<file path="config.mk">
export PLATFORM = asap7
export DESIGN_NAME = saturn_bus_cmd_sequencer_flat
export DESIGN_NICKNAME = d
export VERILOG_FILES = /design/src/rtl/saturn_bus_cmd_sequencer_if.sv /design/src/rtl/saturn_bus_cmd_sequencer.sv /design/src/flat_wrapper.sv
export SDC_FILE = /design/constraint.sdc
export NUM_CORES = 1
export LEC_CHECK = 0
export BUFFER_PORTS_ARGS = -buffer_cell BUFx2_ASAP7_75t_R
export CAP_MARGIN = 20
export CORE_ASPECT_RATIO = 0.8
export CORE_UTILIZATION = 35
export CORNER = TC
export CTS_BUF_LIST = BUFx4_ASAP7_75t_R BUFx8_ASAP7_75t_R
export CTS_CLUSTER_SIZE = 24
export DETAILED_ROUTE_END_ITERATION = 10
export GPL_TIMING_DRIVEN = 0
export SYNTH_ARGS = -nofsm -noshare
export SYNTH_HDL_FRONTEND = slang
export SYNTH_SLANG_ARGS = --single-unit
</file>
<file path="constraint.sdc">
# times in ps, capacitances in fF
create_clock -name clk -period 980 [get_ports clk]
set_input_delay 0 -clock clk [delete_from_list [all_inputs] [get_ports clk]]
set_output_delay 0 -clock clk [all_outputs]
set_load 2 [all_outputs]
</file>
<file path="src/rtl/saturn_bus_cmd_sequencer_if.sv">
// Request/bus-issue bundle for the Saturn bus command sequencer.
// The master side pushes bursts and acks issued words; the slave side is the sequencer.
interface saturn_bus_cmd_sequencer_if #(
  parameter int unsigned DEPTH_LOG2 = 5
);
  logic                  clk_en;
  logic [3:0]            phases;
  logic [1:0]            req_valid;
  logic [9:0]            req_data;
  logic [1:0]            req_last;
  logic [1:0]            req_ready;
  logic [1:0]            grant;
  logic                  bus_valid;
  logic [4:0]            bus_data;
  logic                  bus_ack;
  logic [DEPTH_LOG2:0]   level;
  logic                  busy;
  logic                  error;

  modport master (
    output clk_en, phases, req_valid, req_data, req_last, bus_ack,
    input  req_ready, grant, bus_valid, bus_data, level, busy, error
  );

  modport slave (
    input  clk_en, phases, req_valid, req_data, req_last, bus_ack,
    output req_ready, grant, bus_valid, bus_data, level, busy, error
  );
endinterface

</file>
<file path="src/rtl/saturn_bus_cmd_sequencer.sv">
// Two-requester burst arbiter feeding a circular word queue that drains to the bus
// controller one word per phase-0 ack.
module saturn_bus_cmd_sequencer #(
  parameter int unsigned DEPTH_LOG2 = 5
) (
  input  logic                       clk,
  input  logic                       reset,
  saturn_bus_cmd_sequencer_if.slave  bus
);
  localparam int unsigned DEPTH = 1 << DEPTH_LOG2;
  localparam int unsigned WW    = 5;
  localparam int unsigned LW    = DEPTH_LOG2 + 1;

  typedef enum logic {IDLE, BURST} state_t;

  state_t                state, state_nxt;
  logic [WW-1:0]         mem [DEPTH];
  logic [DEPTH_LOG2-1:0] wr_ptr, rd_ptr, wr_ptr_nxt, rd_ptr_nxt;
  logic [LW-1:0]         level, level_nxt;
  logic [1:0]            grant, grant_nxt;
  logic                  rr_ptr, rr_nxt;
  logic                  error, error_nxt;
  logic                  bus_valid;
  logic [WW-1:0]         bus_data, bus_data_nxt;
  logic                  busy;

  logic [WW-1:0]         word [2];
  logic [1:0]            win;
  logic                  win_idx;
  logic                  sel;
  logic                  not_full;
  logic                  push;
  logic                  pop;
  logic [WW-1:0]         push_word;
  logic                  unused_phases;

  assign word[0]       = bus.req_data[4:0];
  assign word[1]       = bus.req_data[9:5];
  assign not_full      = (level != LW'(DEPTH));
  assign sel           = grant[1];
  assign unused_phases = ^bus.phases[3:1];

  // Idle arbitration: a lone requester wins, contention goes to the one not served last.
  always_comb begin
    win     = 2'b00;
    win_idx = 1'b0;
    if (state == IDLE && bus.clk_en) begin
      case (bus.req_valid)
        2'b01:   begin win = 2'b01; win_idx = 1'b0; end
        2'b10:   begin win = 2'b10; win_idx = 1'b1; end
        2'b11:   begin win_idx = ~rr_ptr; win = rr_ptr ? 2'b01 : 2'b10; end
        default: begin win = 2'b00; win_idx = 1'b0; end
      endcase
    end
  end

  assign bus.req_ready = (grant | win) & {2{not_full}};

  // Next-state: burst ownership, push selection and sticky protocol error.
  always_comb begin
    state_nxt = state;
    grant_nxt = grant;
    rr_nxt    = rr_ptr;
    error_nxt = error;
    push      = 1'b0;
    push_word = word[0];
    case (state)
      IDLE: begin
        if ((win != 2'b00) && not_full) begin
          rr_nxt = win_idx;
          if (word[win_idx][4]) begin
            push      = 1'b1;
            push_word = word[win_idx];
            if (!bus.req_last[win_idx]) begin
              state_nxt = BURST;
              grant_nxt = win;
            end
          end else begin
            error_nxt = 1'b1;
          end
        end
      end
      BURST: begin
        if (bus.clk_en && bus.req_valid[sel] && not_full) begin
          push      = 1'b1;
          push_word = word[sel];
          if (bus.req_last[sel]) begin
            state_nxt = IDLE;
            grant_nxt = 2'b00;
          end
        end
      end
      default: begin
        state_nxt = IDLE;
        grant_nxt = 2'b00;
      end
    endcase
  end

  assign pop        = bus.clk_en & bus.phases[0] & bus_valid & bus.bus_ack;
  assign wr_ptr_nxt = wr_ptr + DEPTH_LOG2'(push);
  assign rd_ptr_nxt = rd_ptr + DEPTH_LOG2'(pop);
  assign level_nxt  = level + LW'(push) - LW'(pop);

  // Head after this cycle; a word written into an otherwise empty queue bypasses the array.
  always_comb begin
    bus_data_nxt = '0;
    if (level_nxt != '0) begin
      if (push && (wr_ptr == rd_ptr_nxt)) bus_data_nxt = push_word;
      else                                bus_data_nxt = mem[rd_ptr_nxt];
    end
  end

  always_ff @(posedge clk) begin
    if (!reset && push) mem[wr_ptr] <= push_word;
  end

  always_ff @(posedge clk) begin
    if (reset) begin
      state     <= IDLE;
      wr_ptr    <= '0;
      rd_ptr    <= '0;
      level     <= '0;
      grant     <= 2'b00;
      rr_ptr    <= 1'b0;
      error     <= 1'b0;
      bus_valid <= 1'b0;
      bus_data  <= '0;
      busy      <= 1'b0;
    end else begin
      state     <= state_nxt;
      wr_ptr    <= wr_ptr_nxt;
      rd_ptr    <= rd_ptr_nxt;
      level     <= level_nxt;
      grant     <= grant_nxt;
      rr_ptr    <= rr_nxt;
      error     <= error_nxt;
      bus_valid <= (level_nxt != '0);
      bus_data  <= bus_data_nxt;
      busy      <= (grant_nxt != 2'b00) || (level_nxt != '0);
    end
  end

  assign bus.grant     = grant;
  assign bus.bus_valid = bus_valid;
  assign bus.bus_data  = bus_data;
  assign bus.level     = level;
  assign bus.busy      = busy;
  assign bus.error     = error;
endmodule

</file>
<file path="src/flat_wrapper.sv">
// flat-port wrapper written by rule: the top's interface ports become plain ports
module saturn_bus_cmd_sequencer_flat 
#(
  parameter int unsigned DEPTH_LOG2 = 5
)
  (clk, reset, bus_clk_en, bus_phases, bus_req_valid, bus_req_data, bus_req_last, bus_bus_ack, bus_req_ready, bus_grant, bus_bus_valid, bus_bus_data, bus_level, bus_busy, bus_error);
  saturn_bus_cmd_sequencer_if #(.DEPTH_LOG2(DEPTH_LOG2)) bus_i ();
  input  logic clk;
  input  logic reset;
  input wire logic [$bits(bus_i.clk_en)-1:0] bus_clk_en;
  input wire logic [$bits(bus_i.phases)-1:0] bus_phases;
  input wire logic [$bits(bus_i.req_valid)-1:0] bus_req_valid;
  input wire logic [$bits(bus_i.req_data)-1:0] bus_req_data;
  input wire logic [$bits(bus_i.req_last)-1:0] bus_req_last;
  input wire logic [$bits(bus_i.bus_ack)-1:0] bus_bus_ack;
  output wire logic [$bits(bus_i.req_ready)-1:0] bus_req_ready;
  output wire logic [$bits(bus_i.grant)-1:0] bus_grant;
  output wire logic [$bits(bus_i.bus_valid)-1:0] bus_bus_valid;
  output wire logic [$bits(bus_i.bus_data)-1:0] bus_bus_data;
  output wire logic [$bits(bus_i.level)-1:0] bus_level;
  output wire logic [$bits(bus_i.busy)-1:0] bus_busy;
  output wire logic [$bits(bus_i.error)-1:0] bus_error;
  assign bus_i.clk_en = bus_clk_en;
  assign bus_i.phases = bus_phases;
  assign bus_i.req_valid = bus_req_valid;
  assign bus_i.req_data = bus_req_data;
  assign bus_i.req_last = bus_req_last;
  assign bus_i.bus_ack = bus_bus_ack;
  assign bus_req_ready = bus_i.req_ready;
  assign bus_grant = bus_i.grant;
  assign bus_bus_valid = bus_i.bus_valid;
  assign bus_bus_data = bus_i.bus_data;
  assign bus_level = bus_i.level;
  assign bus_busy = bus_i.busy;
  assign bus_error = bus_i.error;
  saturn_bus_cmd_sequencer #(.DEPTH_LOG2(DEPTH_LOG2)) u_core (.clk(clk), .reset(reset), .bus(bus_i));
endmodule
</file>
Word-level counts from Yosys, hierarchy flattened
Memory sizes are Yosys's and may differ from the RTL's. A register that Yosys moved wholly into a read port is not among the register bits.
Index checks and enable logic that the tools add are counted.
{"block": "word_totals", "register_bits": 23, "in_bits": 22, "output_inout_bits": 18, "memories": 1, "ramBits": 160, "wordCells": 85}
{"block": "op_classes", "n_eq_ne": 4, "addsub": 4, "n_mux": 39, "n_reduce_logical": 13, "bitwise": 11, "magnitude_cmp": 4}
{"name": "u_core.mem", "words": 32, "word_bits": 5, "rd": 1, "rd_clocked_by_memory_dff": 1, "write_ports": 1, "line": "saturn_bus_cmd_sequencer.sv:17", "source": "logic [WW-1:0] mem [DEPTH];"}
{"cell": "5-bit 2-to-1 mux", "n": 9}
{"cell": "1-bit 2-to-1 mux", "n": 17}
{"cell": "2-bit 2-to-1 mux", "n": 7}
{"cell": "5-bit by 1-bit adder with 5-bit output", "n": 2}
{"cell": "5-bit one-hot mux with 2 select lines", "n": 1}
{"cell": "6-bit by 1-bit adder with 6-bit output", "n": 1}
{"cell": "6-bit inequality test, second input constant", "n": 1}
{"cell": "1-bit one-hot mux with 2 select lines", "n": 3}
{"cell": "2-bit one-hot mux with 3 select lines", "n": 1}
{"cell": "6-bit nonzero test", "n": 1}
{"cell": "6-bit by 1-bit subtractor with 6-bit output", "n": 1}
{"cell": "1-bit logical AND", "n": 5}
{"cell": "2-bit == test, second input constant", "n": 2}
{"cell": "2-bit greater-or-equal comparator, second input constant", "n": 2}
{"cell": "1-bit by 2-bit less-than comparator with 1-bit output, second input constant", "n": 2}
{"cell": "1-bit NOT", "n": 4}
{"cell": "1-bit NOT with 2-bit output", "n": 2}
{"cell": "2-bit one-hot mux with 2 select lines", "n": 1}
{"cell": "2-bit nonzero test", "n": 2}
{"cell": "1-bit AND", "n": 3}
{"cell": "3-bit AND reduction", "n": 1}
{"cell": "2-bit AND", "n": 1}
{"cell": "2-bit by 1-bit == test with 1-bit output, second input constant", "n": 1}
{"cell": "2-bit bitwise OR", "n": 1}
{"cell": "4 further kinds", "n": 4}

Logic depth before layout (Yosys ltp)
Gate-level depths: netlist of the first run.
{"block": "logic_depth", "ltp_word": 15, "mapped_depth": 15, "ltp_nobuf": 14}

Worst setup path after synthesis of the first run
No wires, ideal clock.
{"block": "synth_path", "path_kind": "reg-to-reg", "from": "register u_core.level[1], in the netlist u_core.bus.level[1]", "to": "register u_core.bus_data[0], in the netlist u_core.bus.bus_data[0] (read register of u_core.mem)", "stages_incl_launch_ff": 16, "period_less_slack_ps": 506.7, "n_path_buf": 1, "t_required_ps": 959.4, "setup_time_ps": 20.6, "arrival_time_ps": 486.1, "path_slack_ps": 473.3, "cell_sequence": "DFFHQNx1 BUFx3 AND4x1 AND3x1 OR4x2 NAND2x2 AND2x2 FAx1 INVx1 AND3x1 AO21x1 OA211x2 OA21x2 NAND2x1 OA31x2 AND4x1"}
{"block": "synth_via", "elab_chain_cells": 9, "elab_cells_between_ends": 11}
{"item": "from (decl)", "line": "saturn_bus_cmd_sequencer.sv:19", "source": "logic [LW-1:0] level, level_nxt;"}
{"item": "from (signal assigned)", "line": "saturn_bus_cmd_sequencer.sv:134", "source": "level <= level_nxt;"}
{"item": "6-bit inequality test", "line": "saturn_bus_cmd_sequencer.sv:39", "source": "assign not_full = (level != LW'(DEPTH));"}
{"item": "1-bit logical AND (on tied branches)", "line": "saturn_bus_cmd_sequencer.sv:84, saturn_bus_cmd_sequencer.sv:69"}
{"item": "1-bit 2-to-1 mux (on tied branches)", "line": "saturn_bus_cmd_sequencer.sv:84, saturn_bus_cmd_sequencer.sv:69"}
{"item": "1-bit one-hot mux with 2 select lines", "line": "saturn_bus_cmd_sequencer.sv:67", "source": "case (state)"}
{"item": "6-bit by 1-bit adder with 6-bit output (*)", "line": "saturn_bus_cmd_sequencer.sv:103", "source": "assign level_nxt = level + LW'(push) - LW'(pop);"}
{"item": "6-bit by 1-bit subtractor with 6-bit output (*)", "line": "saturn_bus_cmd_sequencer.sv:103"}
{"item": "6-bit nonzero test (*)", "line": "saturn_bus_cmd_sequencer.sv:108", "source": "if (level_nxt != '0) begin"}
{"item": "1-bit NOT (no line) (*)"}
{"item": "2-bit OR reduction (no line) (*)"}
{"item": "to (decl)", "line": "saturn_bus_cmd_sequencer.sv:24", "source": "logic [WW-1:0] bus_data, bus_data_nxt;"}
Every way passes the cells marked *; elsewhere a longest branch is shown, timed or not.
A chain may end at the register's enable or synchronous reset.

Final worst setup path of the first run
Same ends and word-level chain as after synthesis.

==> flow_summary.json, run 1 <==
{
  "synth-seq-cells": 188,
  "syn_inst": 1340,
  "skew_ps": 5.115,
  "cp.required_ps": 1035,
  "tightestPinTransition_ps": 108.6,
  "cts_sinks": 188,
  "hold_class": "input port to flip-flop",
  "clk_latency_ps": 68,
  "drt_pass1_iterations": 4,
  "timing.rr.start": "u_core.bus.level[1]",
  "tns_ps": 0,
  "vias": 13483,
  "synth_area_um2": 162.2,
  "start_util": 0.3520,
  "tritoncts": "built",
  "layout_min_cycle_time_ps": 556.3,
  "die_h_um": 21.25,
  "die_w_um": 26.07,
  "routed_via_density": 8.637,
  "ctsResizeCount": 0,
  "synth_nets": 1363,
  "cts_setup_buffers": 0,
  "track_usage": 0.09944,
  "dp_hpwl_um": 3433,
  "final_core_util": 0.3793,
  "fin_nets": 1429,
  "io_buffers": 34,
  "cts_buffers": 17,
  "wire_per_inst_um": 2.992,
  "drive_gt1_frac": 0.3143,
  "drv_slew": 0,
  "r2r_end": "u_core.bus.bus_data[0]",
  "grt.overflow.total": 0,
  "routed_wl_um": 4670,
  "rows": 71,
  "ys_types": 38,
  "clk_pin_slew_ps": 20,
  "status": "complete, no violations",
  "ant_nets": 0,
  "htreeDepth": 4,
  "cts_buffer_depth": 2,
  "drt_iter0_drc": 295,
  "power.total_mw": 0.5340,
  "arrival_ps": 611,
  "dpl.cell_count": 1516,
  "root_buffer": "BUFx8",
  "cp-start-kind": "flip-flop",
  "fillerInstances": 2219,
  "criticalPathCategory": "flip-flop to flip-flop",
  "syn_area_per_cell_um2": 0.1210,
  "globalplace.congestion": 0.6255,
  "synth_flop_cell": "DFFHQNx1",
  "synth_warnings": 1,
  "cp_max_fo": 10,
  "fin_crit_sh": 0.5677,
  "endpoint_kind": "flip-flop",
  "dieArea_um2": 554.0,
  "setup_viol": 0,
  "max_freq_ghz": 1.798,
  "crit_start": "u_core.bus.level[1]",
  "ios": 40,
  "drv_cap": 0,
  "grt_pass1_wl_um": 6703,
  "yosysSeqAreaShare": 0.3380,
  "grt_max_degree": 17,
  "power_density_nw_per_um2": 3056,
  "seqCellArea_um2": 54.82,
  "rsz0062_at_grt": "false",
  "drcViolationCount": 0,
  "stdcell_count": 1561,
  "hold_violations": 0,
  "antenna_cells": 0,
  "multi_input_area_um2": 97.66,
  "slew_headroom": 0.6607,
  "coreArea_um2": 460.7,
  "power.leakage_nw": 186.6,
  "regToRegSetupSlack_ps": 424,
  "cts_hold_buf": 13,
  "area_growth_pct": 7.732,
  "ff2ff_path_depth": 15,
  "grt_pass1_vias": 11425,
  "cp-endpoint": "u_core.bus.bus_data[0]",
  "irDropWorstVdd_v": 0.001246,
  "async_reset_ff_frac": 0
}
## cell usage after synthesis (all sizes together) (6+ instances only)
| master | count | share of area |
|---|---|---|
| OA211 | 11 | 0.0079 |
| AOI21 | 8 | 0.0058 |
| BUF | 107 | 0.050 |
| OR4 | 52 | 0.033 |
| OR2 | 13 | 0.0070 |
| AND4 | 50 | 0.031 |
| DFFHQN | 188 | 0.34 |
| NOR2 | 10 | 0.0054 |
| AO21 | 49 | 0.027 |
| OA21 | 189 | 0.12 |
| INV | 35 | 0.0096 |
| AND3 | 139 | 0.075 |
| NAND2 | 215 | 0.12 |
| OAI21 | 27 | 0.019 |
| OR3 | 173 | 0.093 |
| AND2 | 20 | 0.011 |
| NOR3 | 6 | 0.0059 |
| XNOR2 | 15 | 0.015 |
| AND5 | 10 | 0.0072 |
## cell usage in the layout (no fill, tap or decap), types with 3 or more instances in the layout
cell type,netlist,routed
OR2x2,13,13
OAI22x1,4,4
XOR2x2,3,3
INVx2,0,3
DFFHQNx1,188,188
OR4x1,50,50
XNOR2x1,4,4
AND5x1,10,10
INVx5,0,3
NOR2x1,10,10
OA31x2,4,4
NAND2x1,213,213
AND4x1,50,50
OR5x1,3,3
AND2x2,20,20
INVx1,34,34
BUFx8,0,19
XNOR2x2,11,11
AOI21x1,8,8
OA211x2,11,11
OR3x1,173,173
AND3x1,139,139
NOR3x1,6,6
AO21x1,48,48
BUFx3,10,10
OA21x2,189,189
OAI21x1,27,27
BUFx2,94,141
## logic make-up (layout without fill, tap and decap cells)
group / after synthesis / in the layout / synth area share
buf+inv: 142 / 221 / 0.05979
xor+xnor: 18 / 18 / 0.01816
fa+ha+maj: 1 / 1 / 0.001259
simple gates: 693 / 693 / 0.3898
flops: 188 / 188 / 0.3380
compound gates: 298 / 298 / 0.1929
## final cells by class
class | count | share of cell area
clock inverter | 11 | 0.008262
multi-input combinational | 1010 | 0.5590
sequential | 188 | 0.3138
tap | 142 | 0.02370
clock buffer | 21 | 0.02020
timing repair buffer | 47 | 0.01961
inverter | 35 | 0.008929
buffer | 107 | 0.04657
## flip-flops by register name, summed over array words and instances, names as in the netlist
signal	count
u_core.bus.level	6
u_core.rd_ptr	5
u_core.state	1
u_core.wr_ptr	5
u_core.bus.grant	2
u_core.mem	160
u_core.bus.error	1
u_core.bus.bus_data	5
u_core.bus.busy	1
u_core.bus.bus_valid	1
u_core.rr_ptr	1
## where the power goes
part           leakage (nW)  switching, mW  total [mW]  internal [mW]
Sequential             40.2        0.00822       0.254          0.246
Clock                  6.01         0.0886       0.164         0.0752
Combinational           140         0.0635       0.116         0.0528
Total                   187          0.160       0.534          0.373
## critical path: stages (launching register included)
cell,delay (ps)
DFFHQNx1,63
BUFx3,31
AND4x1,44
AND3x1,43
OR4x2,35
NAND2x2,23
AND2x2,34
FAx1,48
INVx1,23
AND3x1,22
AO21x1,21
OA211x2,31
OA21x2,26
NAND2x1,14
OA31x2,42
AND4x1,38
## metrics by stage
stage | setup slack (ps) | area, µm² | hold slack [ps]
floorplan | 473.3 | 162.2 | 21.22
global placement | 426.1 | 168.8 | 56.49
detailed placement | 424.3 | 168.8 | 55.38
CTS | 425.2 | 174.7 | 0.2487
global route | 403.1 | 174.7 | 3.850
finish | 423.7 | 174.7 | 3.388
## metal layers
| metal | share of wire | wire length (µm) | vias to the layer above | track usage |
|---|---|---|---|---|
| M1 | - | - | 4904 | - |
| M3 | 0.44 | 2044 | 1019 | 0.1783 |
| M4 | 0.13 | 599 | 86 | 0.04001 |
| M6 | 0 | 0 | 0 | 0 |
| M7 | 0 | 0 | - | 0 |
| M2 | 0.42 | 1951 | 7474 | 0.2543 |
| M5 | 0.016 | 75 | 0 | 0.01523 |
## how the worst min path moves through the flow
stage	start	to	slack, ps	cells past startpoint
after floorplan	reset	u_core.wr_ptr[3]	21	2
final	bus_req_valid[1]	u_core.bus.grant[1]	3	5
after global placement	bus_req_data[9]	u_core.bus.error	56	5
after CTS	bus_req_valid[1]	u_core.bus.grant[1]	0.2	5
after detailed placement	bus_req_data[9]	u_core.bus.error	55	5
after global routing	bus_req_valid[1]	u_core.bus.grant[1]	4	5
(Power assumes the default switching activity.)
==> run 2: changes to the inputs <==
ABC_AREA = 1   (was default)
clock period = 480 ps   (was 980 ps; I/O delays follow)
==> run 2 against run 1 <==
  * Worst setup slack got worse by 390 ps
  * Clock power rose by 90%
  * Final cell count fell by 11%
  * Via count fell by 19%
  * Hold slack improved by 2.7 ps
==> flow_summary.json, run 2 <==
{
  "status": "complete, no violations",
  "arrival_ps": 501,
  "path_depth": 13,
  "htreeDepth": 4,
  "ant_nets": 0,
  "dp_hpwl_um": 2756,
  "synth_warnings": 1,
  "pre_cts_ws_ps": -8.553,
  "largest_reg_flops": 160,
  "max_stage_delay_ps": 80,
  "synth-seq-cells": 188,
  "yosysTopAreaCell": "DFFHQNx1",
  "final_cell_mix": "AOI21x1 (227), DFFHQNx1 (188), OAI21x1 (130)",
  "regMostFlops": "u_core.mem",
  "routed_via_density": 7.824,
  "rows": 68,
  "synth_most_common_cell": "AOI21x1",
  "fillerInstances": 2022,
  "drt_pass1_iterations": 4,
  "max_freq_ghz": 2.225,
  "synth_flop_cell": "DFFHQNx1",
  "cts_buffers": 17,
  "coreArea_um2": 428.3,
  "crit_start": "u_core.bus.level[1]",
  "skew_ps": 6.166,
  "fin_crit_sh": 0.9362,
  "hold_class": "input port to flip-flop",
  "top_regs": "u_core.mem: 160 flops, u_core.bus.level: 6 flops",
  "power_density_nw_per_um2": 7643,
  "slowest_stage": "DFFHQNx1",
  "cp.required_ps": 531,
  "ios": 40,
  "hold_violations": 0,
  "ys_types": 26,
  "start_util": 0.3572,
  "wire_per_inst_um": 2.694,
  "path_delay_family": "simple AND/OR/NAND/NOR gates",
  "drv_cap": 0,
  "synth_nets": 1195,
  "globalplace.congestion": 0.6005,
  "cts_buffer_depth": 2,
  "endpoint_kind": "flip-flop",
  "drcViolationCount": 0,
  "tritoncts": "built",
  "criticalPathCategory": "flip-flop to flip-flop",
  "power.leakage_nw": 163.2,
  "die_h_um": 20.70,
  "crit_buf_inv": 0,
  "min_from": "bus_req_last[1]",
  "worst_slack_ps": 30.61,
  "syn_area_per_cell_um2": 0.1305,
  "clk_latency_ps": 68,
  "synth_area_um2": 153.0,
  "synthTopCellsByArea": "DFFHQNx1 (36%), AOI21x1 (17%), OAI21x1 (9.9%)",
  "io_buffers": 36,
  "track_usage": 0.08782,
  "cts_sinks": 188,
  "yosysSeqAreaShare": 0.3583,
  "vias": 10930,
  "timing.rr.start": "u_core.bus.level[1]",
  "final_common_cell": "AOI21x1",
  "cp_max_fo": 8,
  "rsz0062_at_grt": "false",
  "grt_pass1_wl_um": 5592,
  "cp-start-kind": "flip-flop",
  "clk_pin_slew_ps": 20,
  "die_w_um": 25.38,
  "antenna_cells": 0,
  "ff2ff_path_depth": 13,
  "regToRegSetupSlack_ps": 31,
  "layout_min_cycle_time_ps": 449.4,
  "slew_headroom": 0.5414,
  "crit_top_cell": "OAI21x1",
  "worstHoldPathCells": 5,
  "synth_top_area_share": 0.3583,
  "dieArea_um2": 525.3,
  "grt_max_degree": 17,
  "tightestPinTransition_ps": 146.8,
  "root_buffer": "BUFx8",
  "drive_gt1_frac": 0.2419,
  "area_growth_pct": 8.071,
  "async_reset_ff_frac": 0,
  "syn_inst": 1172,
  "drt_iter0_drc": 233,
  "tns_ps": 0,
  "irDropWorstVdd_v": 0.002580,
  "drv_slew": 0,
  "netlist_top_cells_count": "AOI21x1 (227), DFFHQNx1 (188), OAI21x1 (130), NOR2x1 (129), AO21x1 (111)",
  "setup_viol": 0,
  "routed_wl_um": 3764,
  "grt.overflow.total": 0,
  "grt_pass1_vias": 9381,
  "path_cells": "AND2x2 -> NAND3x1 -> NAND3x1 -> OAI21x1 -> AND2x2 -> FAx1 -> OAI21x1 -> XNOR2x2 -> NAND3x1 -> NOR2x1 -> OAI21x1 -> OAI21x1 -> NAND2x1",
  "fin_nets": 1272
}
## run 2: per-layer routing
metal,routed length [µm],part of all wire,GRT usage
M7,0,0,0
M6,0,0,0
M5,62,0.016,0.01635
M4,335,0.089,0.02642
M3,1656,0.44,0.1559
M2,1710,0.45,0.2316
## run 2: cell families (layout without fill, tap and decap cells)
family / count (synthesis) / count (layout) / synth area share
compound gates: 542 / 542 / 0.3853
xor+xnor: 17 / 17 / 0.01782
fa+ha+maj: 1 / 1 / 0.001334
buf+inv: 132 / 221 / 0.05460
flops: 188 / 188 / 0.3583
simple gates: 292 / 292 / 0.1827
## run 2: worst min-delay path, stage by stage
cell	delay, ps
BUFx2	13
BUFx2	18
AO221x1	27
OAI21x1	10
AND2x2	19
## run 2: worst paths after layout
path	to
worst max register to register	u_core.bus.busy
worst max-delay path	u_core.bus.busy
worst min register to register	u_core.mem[11][4]
worst min-delay path	u_core.bus.grant[1]
## run 2: what timing repair did
item,4_1_cts,5_1_grt
gates resized for setup,0,0
endpoints found under the hold margin,21,0
setup buffers,1,0
hold buffers,21,0
setup endpoints to repair,6,0
## run 2: final cells by class
class / count / area [µm²] / share of cell area
Sequential cell: 188 / 54.82 / 0.3315
Inverter: 62 / 3.062 / 0.01852
Buffer: 70 / 5.293 / 0.03201
Clock buffer: 19 / 3.251 / 0.01966
Tap cell: 136 / 3.966 / 0.02398
Multi-Input combinational cell: 852 / 89.83 / 0.5432
Timing Repair Buffer: 58 / 4.243 / 0.02566
Clock inverter: 12 / 0.8894 / 0.005379
## run 2: stage by stage
stage               utilization  hold slack [ps]  instance area, µm²  instances  power, mW
finish                   0.3861            6.076               165.4       1397      1.264
global route             0.3861            5.055               165.4       1397      1.300
CTS                      0.3861            3.033               165.4       1397      1.268
global placement         0.3726            49.47               159.6       1344     0.9649
floorplan                     -            25.36               153.0       1172     0.8936
detailed placement       0.3726            48.87               159.6       1344     0.9662
## run 2: power by group
part / switching (mW) / internal [mW]
sequential: 0.0250 / 0.515
clock: 0.170 / 0.140
combinational: 0.243 / 0.170
total: 0.438 / 0.825
==> run 3: changes to the inputs <==
PLACE_DENSITY = 0.62   (was default)
==> run 3 against run 2 <==
  * Die area stayed put
  * Critical endpoint unchanged
  * Clock skew decreased by 1.4 ps
  * Highest routed layer is now M6
  * Sequential power about the same
  * Combinational power is essentially flat
==> flow_summary.json, run 3 (synthesized netlist as in run 2, its figures left out) <==
{
  "criticalPathCategory": "flip-flop to flip-flop",
  "drcViolationCount": 0,
  "drv_slew": 0,
  "cp.required_ps": 531,
  "fin_crit_sh": 0.9352,
  "regMostFlops": "u_core.mem",
  "tns_ps": 0,
  "cts_buffers": 17,
  "hold_class": "input port to flip-flop",
  "grt_pass1_wl_um": 5550,
  "largest_reg_flops": 160,
  "crit_top_cell": "OAI21x1",
  "final_cell_mix": "AOI21x1 (227), DFFHQNx1 (188), OAI21x1 (130)",
  "die_w_um": 25.38,
  "root_buffer": "BUFx8",
  "ios": 40,
  "routed_via_density": 7.703,
  "tightestPinTransition_ps": 143.7,
  "io_buffers": 36,
  "power_density_nw_per_um2": 7678,
  "htreeDepth": 4,
  "drt_pass1_iterations": 4,
  "routed_wl_um": 3717,
  "globalplace.congestion": 0.6084,
  "coreArea_um2": 428.3,
  "setup_viol": 0,
  "vias": 10769,
  "skew_ps": 4.759,
  "layout_min_cycle_time_ps": 448.9,
  "fin_nets": 1272,
  "ant_nets": 0,
  "hold_violations": 0,
  "slew_headroom": 0.5510,
  "cp-start-kind": "flip-flop",
  "arrival_ps": 500,
  "tritoncts": "built",
  "dp_hpwl_um": 2705,
  "slowest_stage": "DFFHQNx1",
  "clk_latency_ps": 67,
  "status": "complete, no violations",
  "antenna_cells": 0,
  "grt_pass1_vias": 9444,
  "rsz0062_at_grt": "false",
  "rows": 68,
  "max_stage_delay_ps": 79,
  "max_freq_ghz": 2.228,
  "irDropWorstVdd_v": 0.002152,
  "dieArea_um2": 525.3,
  "drt_iter0_drc": 146,
  "drv_cap": 0,
  "start_util": 0.3572,
  "cts_buffer_depth": 2,
  "area_growth_pct": 8.176,
  "power.leakage_nw": 163.4,
  "top_regs": "u_core.mem: 160 flops, u_core.bus.level: 6 flops",
  "ctsResizeCount": 0,
  "drive_gt1_frac": 0.2425,
  "grt.overflow.total": 0,
  "endpoint_kind": "flip-flop",
  "cp_max_fo": 8,
  "path_cells": "AND2x2 -> NAND3x1 -> NAND2x1 -> OAI21x1 -> AND2x2 -> FAx1 -> OAI21x1 -> XNOR2x2 -> NAND3x1 -> NOR2x1 -> OAI21x1 -> OAI21x1 -> NAND2x1",
  "power.total_mw": 1.271,
  "grt_max_degree": 17,
  "cts_sinks": 188,
  "die_h_um": 20.70,
  "track_usage": 0.08670,
  "clk_pin_slew_ps": 18,
  "final_common_cell": "AOI21x1",
  "wire_per_inst_um": 2.659,
  "final_core_util": 0.3864
}
==> run 3: cell types whose count changed in the layout (fill, tap and decap cells not counted), sizes merged <==
cell / delta
INV: -1
BUF: +2
==> run 3: final timing paths <==
| check | to | from | slack, ps | depth (start not counted) |
|---|---|---|---|---|
| max | u_core.bus.busy | u_core.bus.level[1] | 31 | 13 |
| min | u_core.bus.level[1] | reset | 4 | 4 |
| max reg2reg | u_core.bus.busy | u_core.bus.level[1] | 31 | 13 |
| min reg2reg | u_core.bus.error | u_core.bus.error | 67 | 2 |
==> run 3: routing by layer <==
layer	wire length [µm]	GRT usage	vias to the layer above	share of wire
M7	0	0	-	0
M6	12	0	0	0.0032
M5	72	0.01566	2	0.019
M4	323	0.02988	78	0.087
M3	1670	0.1556	568	0.45
M2	1637	0.2236	5998	0.44
M1	-	-	4123	-
==> run 3: through the flow <==
stage	hold WS, ps	setup slack [ps]	area (µm²)	instances
CTS	0.4652	30.97	165.5	1398
finish	4.073	31.09	165.5	1398
detailed placement	48.93	-7.357	159.6	1344
global placement	49.07	-6.635	159.6	1344
global route	3.081	12.03	165.5	1398
floorplan	25.36	33.51	153.0	1172
==> run 3: where the power goes <==
group          total [mW]  switching (mW)  internal, mW
clock               0.318           0.171         0.147
sequential          0.540          0.0252         0.515
combinational       0.413           0.242         0.170
total                1.27           0.438         0.832
==> run 3: repair_timing <==
item / CTS / global route
hold endpoints to repair: 23 / 0
setup buffers: 1 / 0
hold buffers: 21 / 0
setup endpoints to repair: 6 / 0
==> run 3: final cells by class <==
type | instances | area, µm²
plain buffers | 70 | 5.293
clock buffers | 21 | 3.455
clock inverters | 11 | 0.8456
fillers | 2043 | 262.8
inverters | 62 | 3.062
multi-input cells | 852 | 89.83
flip-flops and latches | 188 | 54.82
well taps | 136 | 3.966
repair buffers | 58 | 4.243
==> run 3: critical path, delay by kind of cell, from the launching register on <==
kind,cells,cell delay [ps]
adder cells (fa/ha/maj),1,26
AO/OA/AOI/OAI,4,87
AND/OR/NAND/NOR,7,195
XOR/XNOR,1,42
flip-flops,1,79
